**config.mk**
```make
export PLATFORM = ihp-sg13g2
export DESIGN_NAME = moore_phase_seq
export DESIGN_NICKNAME = d
export VERILOG_FILES = /design/src/rtl/moore_phase_seq.sv
export SDC_FILE = /design/constraint.sdc
export NUM_CORES = 1
export LEC_CHECK = 0
export BUFFER_PORTS_ARGS = -buffer_cell sg13g2_buf_4
export CORE_AREA = 25 25 88 91
export DETAILED_ROUTE_END_ITERATION = 12
export DIE_AREA = 0 0 113 116
export PLACE_DENSITY = 0.47
export SYNTH_ARGS = -nofsm -noshare
export SYNTH_HDL_FRONTEND = slang
export SYNTH_SLANG_ARGS = --single-unit
export TNS_END_PERCENT = 20
```
**constraint.sdc**
```tcl
create_clock -name clk -period 0.9 [get_ports clk]
set_input_delay 0.09 -clock clk [delete_from_list [all_inputs] [get_ports clk]]
set_output_delay 0.09 -clock clk [all_outputs]
set_load 0.05 [all_outputs]
```
**src/rtl/moore_phase_seq.sv**
```systemverilog
// Moore phase sequencer: steps through N_PHASES phases, dwelling DWELL enabled cycles in each,
// with hold, bypass, direction control, one-hot decode and a one-cycle wrap flag.
//   action      | meaning
//   ACT_IDLE    | no enable, phase and dwell count stay put
//   ACT_COUNT   | enabled, dwell count increments
//   ACT_ADVANCE | dwell expired or bypass, move to next phase
//   ACT_FREEZE  | hold, all state frozen
module moore_phase_seq #(
    parameter int N_PHASES = 4,
    parameter int PW       = 2,
    parameter int DWELL    = 4,
    parameter int DW       = 3
) (
    input  logic                clk,
    input  logic                rst,
    input  logic                en,
    input  logic                bypass,
    input  logic                hold,
    input  logic                dir,
    output logic [PW-1:0]       out,
    output logic [N_PHASES-1:0] onehot,
    output logic [DW-1:0]       dwell_cnt,
    output logic                wrap
);

    localparam int                PW1      = PW + 1;
    localparam logic [PW:0]       NP       = PW1'(N_PHASES);
    localparam logic [PW-1:0]     LAST_PH  = PW'(N_PHASES - 1);
    localparam logic [DW-1:0]     CNT_LAST = DW'(DWELL - 1);
    localparam logic [N_PHASES-1:0] ONE    = N_PHASES'(1);

    typedef enum logic [1:0] {
        ACT_IDLE,
        ACT_COUNT,
        ACT_ADVANCE,
        ACT_FREEZE
    } act_e;

    act_e                act;
    logic [PW-1:0]       phase_q, phase_d, phase_nxt;
    logic [DW-1:0]       cnt_q, cnt_d;
    logic                wrap_q, wrap_d;
    logic                crosses;
    logic [N_PHASES-1:0] onehot_q, onehot_d;

    always_comb begin
        act = ACT_IDLE;
        if (hold) begin
            act = ACT_FREEZE;
        end else if (bypass) begin
            act = ACT_ADVANCE;
        end else if (en) begin
            act = (cnt_q == CNT_LAST) ? ACT_ADVANCE : ACT_COUNT;
        end
    end

    // Out-of-range codes recover to phase 0 regardless of direction.
    always_comb begin
        phase_nxt = '0;
        crosses   = 1'b0;
        if ({1'b0, phase_q} >= NP) begin
            phase_nxt = '0;
        end else if (dir) begin
            phase_nxt = (phase_q == '0) ? LAST_PH : phase_q - PW'(1);
            crosses   = (phase_q == '0);
        end else begin
            phase_nxt = (phase_q == LAST_PH) ? '0 : phase_q + PW'(1);
            crosses   = (phase_q == LAST_PH);
        end
    end

    always_comb begin
        phase_d = phase_q;
        cnt_d   = cnt_q;
        wrap_d  = 1'b0;
        case (act)
            ACT_ADVANCE: begin
                phase_d = phase_nxt;
                cnt_d   = '0;
                wrap_d  = crosses;
            end
            ACT_COUNT:  cnt_d = cnt_q + DW'(1);
            default:    ;
        endcase
        onehot_d = ONE << phase_d;
    end

    always_ff @(posedge clk) begin
        if (rst) begin
            phase_q  <= '0;
            cnt_q    <= '0;
            wrap_q   <= 1'b0;
            onehot_q <= ONE;
        end else begin
            phase_q  <= phase_d;
            cnt_q    <= cnt_d;
            wrap_q   <= wrap_d;
            onehot_q <= onehot_d;
        end
    end

    assign out       = phase_q;
    assign onehot    = onehot_q;
    assign dwell_cnt = cnt_q;
    assign wrap      = wrap_q;

endmodule

```
# ---- Word-level counts from Yosys, hierarchy flattened
# Cells that the tools add are included.
dict set report op_classes {
  n_addsub 3
  eq_ne 4
  shifts 1
  n_mux 10
  bitwise_logic 1
  reduce_logical 3
}
# operator count
set op_table {}
lappend op_table {{two-way mux 2 bit} 8}
lappend op_table {{one-hot mux 3 bit (2 select lines)} 1}
lappend op_table {{equality test 2 bit, second input constant} 2}
lappend op_table {{left shift 1 x 2 -> 4 bit, first input constant} 1}
lappend op_table {{adder 3 x 1 -> 3 bit, second input constant} 1}
lappend op_table {{equality test 3 x 2 -> 1 bit, second input constant} 1}
lappend op_table {{adder 2 x 1 -> 2 bit, second input constant} 1}
lappend op_table {{equality test 2 x 1 -> 1 bit, second input constant} 1}
lappend op_table {{zero test 2 bit} 1}
lappend op_table {{nonzero test 2 bit} 1}
lappend op_table {{OR reduction 2 bit} 1}
lappend op_table {{subtractor 2 x 1 -> 2 bit, second input constant} 1}
lappend op_table {{two-way mux 1 bit} 1}
lappend op_table {{NOT 1 bit} 1}
dict set report totals {
  ff_bits 10
  in_bits 6
  output_inout_bits 10
  wordCells 26
}

# ---- Logic depth before layout (Yosys ltp)
# Gate-level depths: netlist of run 1.
dict set report depth {
  depth_word 8
  depth_mapped 5
  depth_no_buf 4
}

# ---- Worst setup path before layout of run 1
# No wires, ideal clock.
dict set report synth_path {
  path_kind {reg-to-reg}
  startpoint {register cnt_q[0] (netlist: dwell_cnt[0])}
  endpoint {register phase_q[0] (netlist: out[0])}
  setup_time_ns 0.119
  arrival_time_ns 0.925
  setup_slack_ns -0.143
  stages_incl_launch_ff 6
  synth_period_minus_slack_ns 1.043
  cell_sequence {dfrbpq_1 > and3_2 > a21oi_2 > or2_1 > buf_4 > mux2_1}
}
dict set report synth_between {
  elab_chain_len 7
}
# element line
set synth_rtl {}
lappend synth_rtl {{start: declaration} 41} ;# logic [DW-1:0] cnt_q, cnt_d;
lappend synth_rtl {{start signal: assignment} 96} ;# cnt_q <= cnt_d;
lappend synth_rtl {{equality test 3 x 2 -> 1 bit} 53} ;# act = (cnt_q == CNT_LAST) ? ACT_ADVANCE : ACT_COUNT;
lappend synth_rtl {{two-way mux 2 bit} 53}
lappend synth_rtl {{two-way mux 2 bit} 52} ;# end else if (en) begin
lappend synth_rtl {{two-way mux 2 bit} 50} ;# end else if (bypass) begin
lappend synth_rtl {{two-way mux 2 bit} 48} ;# if (hold) begin
lappend synth_rtl {{equality test 2 bit} 76} ;# case (act)
lappend synth_rtl {{two-way mux 2 bit} 76}
lappend synth_rtl {{end signal: assignment} 95} ;# phase_q <= phase_d;
lappend synth_rtl {{end: declaration} 40} ;# logic [PW-1:0] phase_q, phase_d, phase_nxt;
# No other way between the ends.
# A chain may end at the register's enable or synchronous reset.

# ---- Worst setup path in the final report of run 1
dict set report layout_path {
  startpoint {register cnt_q[1] (netlist: dwell_cnt[1])}
  endpoint {register onehot_q[2] (netlist: onehot[2])}
}
dict set report layout_between {
  elab_chain_len 8
}
# element line
set layout_rtl {}
lappend layout_rtl {{equality test 3 x 2 -> 1 bit} 53}
lappend layout_rtl {{two-way mux 2 bit} 53}
lappend layout_rtl {{two-way mux 2 bit} 52}
lappend layout_rtl {{two-way mux 2 bit} 50}
lappend layout_rtl {{two-way mux 2 bit} 48}
lappend layout_rtl {{equality test 2 bit} 76}
lappend layout_rtl {{two-way mux 2 bit} 76}
lappend layout_rtl {{left shift 1 x 2 -> 4 bit} 85} ;# onehot_d = ONE << phase_d;
lappend layout_rtl {{end signal: assignment} 98} ;# onehot_q <= onehot_d;
lappend layout_rtl {{end: declaration} 44} ;# logic [N_PHASES-1:0] onehot_q, onehot_d;
# No other way between the ends.

==> impl_metrics.ini, run 1 <==
[pwr]
switching_share = 0.199
power_w = 0.000949
pwr-share-seq = 0.665
leakage_nw = 174
power.switching_w = 0.000189
ir_drop_uv = 12300
comb_power_share = 0.154
intPower_w = 0.000760
pwr-share-clk = 0.182
p_per_area_nw_per_um2 = 722

[global_routing]
overflow = 0
grt_max_degree = 8
track_usage = 0.0224
antenna_found_initial = 0
first_global_vias = 481
grt_first_pass_wirelength_um = 3020

[worst_setup_path]
crit_arrival_ns = 0.91
cp-end-kind = register
worstPathRequired_ns = 0.94
rrSetupSlack_ns = 0.04
start_kind = register
path_max_fanout = 6
worstSetupPathType = reg2reg

[route]
drtIter0Drc = 14
vias_per_cell = 5.09
firstDrtPassIters = 4
wl_um = 1880
wire_per_inst_um = 20.7
drc_errors = 0
final_antenna_net_count = 0
routed-via-count = 463

[finish]
fin_nets = 98
syn_to_final_growth_pct = 34.6
multi_input_area_um2 = 432
drive_gt1_frac = 0.253
final_common_cell = buf_4
filler_cell_count = 277
insertedDiodeCount = 0
final_cells = 91
seqCellArea_um2 = 494
stdcell_area_um2 = 1310
most-common-layout-cells = buf_4 (15), tiehi (10), nor2_1 (9), dfrbpq_1 (8), buf_1 (6)

[placed_design]
placedCellCount = 85
dp_hpwl_um = 1500
dp_slack_ns = 0.0271
io_buffer_count = 15
gp_congestion = 0.488
dpl_cell_area_um2 = 1260

[cts]
cts_buffers = 3
clockRootBuffer = buf_2
clock_sinks = 10
htree_levels = 1
cts-hold-fix-buffers = 0
cts.clk_slew.worst_paths_ns = 0.06
clk_path_buf_depth = 2
insertion_delay_ns = 0.16
cts_tree = built

[synthesis]
ys_seq_area_frac = 0.502
synth_area_um2 = 976
yosys.area_share.xor_xnor = 0.0297
ys.flop_type = dfrbpq_1
synth_seq_cells = 10
synth_simple_gate_area_frac = 0.212
synth.distinct_cells = 22
synth-compound-area-share = 0.125
synthMuxAreaShare = 0.0744
synth_warnings = 1
synth_comb_area_leader = simple AND/OR/NAND/NOR gates
syn_area_per_cell_um2 = 16.3
syn_inst = 60

[sta]
timing.final.crit_share = 0.957
setup_viol = 0
fin_crit_ns = 0.862
hold_viol = 0
final.setup_skew_ns = 0.00487
clock.fmax_ghz = 1.16
finalSetupTns_ns = 0
worst_pin_slew_ns = 0.186
rsz0062_at_grt = yes
drv_fanout = 0
finalMaxSlewViolations = 0
fin_ws_ns = 0.0384
relSlewSlack = 0.926

[die]
core_um2 = 4010
die_height_um = 116
io_pins = 16
initial_core_util = 0.243
die_area_um2 = 13100
taps = 0
fp.dieW_um = 113
rows = 17

[job]
maxCapViolations = 0

[worst_hold_path]
min_path_type = in2reg

[outcome]
status = completed
==> through the flow <==
stage	hold WS (ns)	utilization
global placement	0.251	0.315
CTS	0.0650	0.324
global route	0.0603	0.328
finish	0.0739	0.328
floorplan	0.209	-
detailed placement	0.253	0.315
==> final cells by class <==
| cell class | count | area share |
|---|---|---|
| Sequential cell | 10 | 0.376 |
| Multi-Input combinational cell | 42 | 0.329 |
| Timing Repair Buffer | 20 | 0.193 |
| Tie cell | 10 | 0.0552 |
| Clock buffer | 4 | 0.0262 |
| Inverter | 5 | 0.0207 |
==> registers in the layout (all words and copies together) (netlist names) <==
name,flops
dwell_cnt,3
onehot,4
out,2
wrap,1
==> Yosys cell counts (all sizes together) (2+ instances only) <==
| master | instances | area share |
|---|---|---|
| a21oi | 5 | 0.052 |
| and2 | 2 | 0.019 |
| buf | 2 | 0.022 |
| dfrbpq | 10 | 0.50 |
| inv | 5 | 0.028 |
| mux2 | 4 | 0.074 |
| nand2 | 2 | 0.015 |
| nor2 | 9 | 0.067 |
| nor2b | 2 | 0.019 |
| nor3 | 4 | 0.037 |
| o21ai | 5 | 0.046 |
| xnor2 | 2 | 0.030 |
==> metal layers <==
layer   wire length (µm)  share of wire  global-route usage
Metal5                 0              0                   0
Metal4                61          0.032                   0
Metal3               913           0.48              0.0414
Metal2               909           0.48              0.0485
==> final timing paths <==
| path | startpoint | to | depth (start not counted) |
|---|---|---|---|
| max | dwell_cnt[1] | onehot[2] | 4 |
| min | rst | dwell_cnt[0] | 2 |
| max reg2reg | dwell_cnt[1] | onehot[2] | 4 |
| min reg2reg | dwell_cnt[1] | dwell_cnt[1] | 2 |
==> worst max-delay path, stage by stage (launching register included) <==
cell,delay (ns)
dfrbpq_2,0.21
and3_2,0.15
a21oi_2,0.06
or2_2,0.18
mux2_1,0.14
==> cell families after synthesis <==
family                    Yosys count
and+or+nand+nor                    24
AOI/OAI and AO/OA                  12
DFF                                10
buffers and inverters               7
muxes                               4
xor gates and xnor gates            2
other                               1
==> what timing repair did <==
item                                    CTS  global route
resized for setup                         1             0
endpoints found under the hold margin     0             0
endpoints found under the setup margin    3             7
pin swaps                                 0             4
setup buffers                             0             2
==> power by group through the flow <==
stage          registers (W)  clock network (W)   logic, W
2_1_floorplan       0.000675                  0  0.0000564
3_3_place_gp        0.000641                  0   0.000147
3_5_place_dp        0.000641                  0   0.000147
4_1_cts             0.000630           0.000184   0.000148
5_1_grt             0.000631           0.000203   0.000161
6_report            0.000631           0.000172   0.000146
Note: power is estimated with default switching activity, not from simulation.
==> run 2: changes to the inputs <==
--- a/config.mk
+++ b/config.mk
@@ -8,4 +8,5 @@
 export BUFFER_PORTS_ARGS = -buffer_cell sg13g2_buf_4
 export CORE_AREA = 25 25 88 91
+export CTS_CLUSTER_DIAMETER = 50
 export DETAILED_ROUTE_END_ITERATION = 12
 export DIE_AREA = 0 0 113 116
==> constraint.sdc (replaced) <==
create_clock -name clk -period 0.9 [get_ports clk]
set_input_delay 0.09 -clock clk [delete_from_list [all_inputs] [get_ports clk]]
set_output_delay 0.09 -clock clk [all_outputs]
set_load 0.005 [all_outputs]
==> impl_metrics.ini, run 2 (synthesized netlist as in run 1, its figures left out) <==
[route]
drtIter0Drc = 33
wl_um = 1890
drc_errors = 0
routed-via-count = 448
vias_per_cell = 5.03
final_antenna_net_count = 0
firstDrtPassIters = 4
wire_per_inst_um = 21.2

[pwr]
ir_drop_uv = 2830
leakage_nw = 173
power_w = 0.000907
p_per_area_nw_per_um2 = 699

[finish]
fin_nets = 97
most-common-layout-cells = buf_4 (15), tiehi (10), nor2_1 (9), dfrbpq_1 (9)
largest_reg_flops = 4
insertedDiodeCount = 0
final_common_cell = buf_4
syn_to_final_growth_pct = 32.9
drive_gt1_frac = 0.247
stdcell_area_um2 = 1300

[sta]
fin_crit_ns = 0.872
hold_slack_ns = 0.0556
finalSetupTns_ns = 0
hold_viol = 0
timing.final.crit_share = 0.969
finalMaxSlewViolations = 0
rsz0062_at_grt = yes
clock.fmax_ghz = 1.15
fin_ws_ns = 0.0283
relSlewSlack = 0.925
worst_pin_slew_ns = 0.187
setup_viol = 0
drv_fanout = 0
final.setup_skew_ns = 0.0127

[die]
io_pins = 16
fp.dieW_um = 113
taps = 0
die_height_um = 116
rows = 17
core_um2 = 4010
initial_core_util = 0.243
die_area_um2 = 13100

[cts]
clk_path_buf_depth = 2
insertion_delay_ns = 0.17
clockRootBuffer = buf_2
cts-hold-fix-buffers = 0
clock_sinks = 10
cts.clk_slew.worst_paths_ns = 0.07
htree_levels = 1
cts_tree = built
cts_buffers = 3
cts_setup_buffers = 0

[worst_setup_path]
worstSetupPathType = reg2reg
path_max_fanout = 6
start_kind = register
reg2reg_depth = 4
worstPathRequired_ns = 0.94
cp-end-kind = register
crit_arrival_ns = 0.91

[global_routing]
grt_first_pass_wirelength_um = 3010
overflow = 0
first_global_vias = 481
grt_max_degree = 8
track_usage = 0.0216
antenna_found_initial = 0

[worst_hold_path]
min_path_type = in2reg
hold_depth = 2

[placed_design]
dpl_cell_area_um2 = 1270
dp_hpwl_um = 1520
io_buffer_count = 15
dp_slack_ns = 0.0424
gp_congestion = 0.485

[outcome]
status = completed

[job]
maxCapViolations = 0
## run 2: cell count changes in the layout (fill, tap and decap cells not counted), sizes merged
cell  change
buf       -2
## run 2: layout make-up
class / instances / area [µm²]
tie: 10 / 72.6
fill: 281 / 2710
timing repair buffer: 19 / 247
sequential: 10 / 492
multi-input combinational: 42 / 432
inverter: 5 / 27.2
clock buffer: 3 / 27.2
## run 2: where the power goes
group          internal (W)  total (W)  switching, W
clock             0.0000666   0.000164     0.0000977
combinational     0.0000597   0.000113     0.0000534
sequential         0.000620   0.000629    0.00000906
## run 2: final timing paths
path	from	endpoint	slack, ns
worst max-delay path	dwell_cnt[0]	onehot[2]	0.03
worst min-delay path	rst	dwell_cnt[0]	0.06
worst max register to register	dwell_cnt[0]	onehot[2]	0.03
worst min register to register	dwell_cnt[2]	dwell_cnt[2]	0.40
## run 2: stage by stage
step                      utilization  instances
final                           0.324         89
after floorplan                     -         69
after CTS                       0.323         89
after global placement          0.316         86
after global routing            0.324         89
after detailed placement        0.316         86
## run 2: routing by layer
layer	global-route usage	up-vias	routed length, µm
Metal1	-	258	-
Metal2	0.0464	184	944
Metal3	0.0403	6	907
Metal4	0	0	33
Metal5	0	-	0
## run 2: timing repair
| item | 4_1_cts | 5_1_grt |
|---|---|---|
| pin swaps | 0 | 3 |
| endpoints found under the hold margin | 0 | 0 |
| setup endpoints to repair | 2 | 5 |
| gates resized for setup | 1 | 1 |
## run 2: critical path, stage by stage, from the launching register on
cell and delay [ns]:
dfrbpq_2 0.21, and3_2 0.15, a21oi_2 0.06, or2_2 0.18, mux2_1 0.14
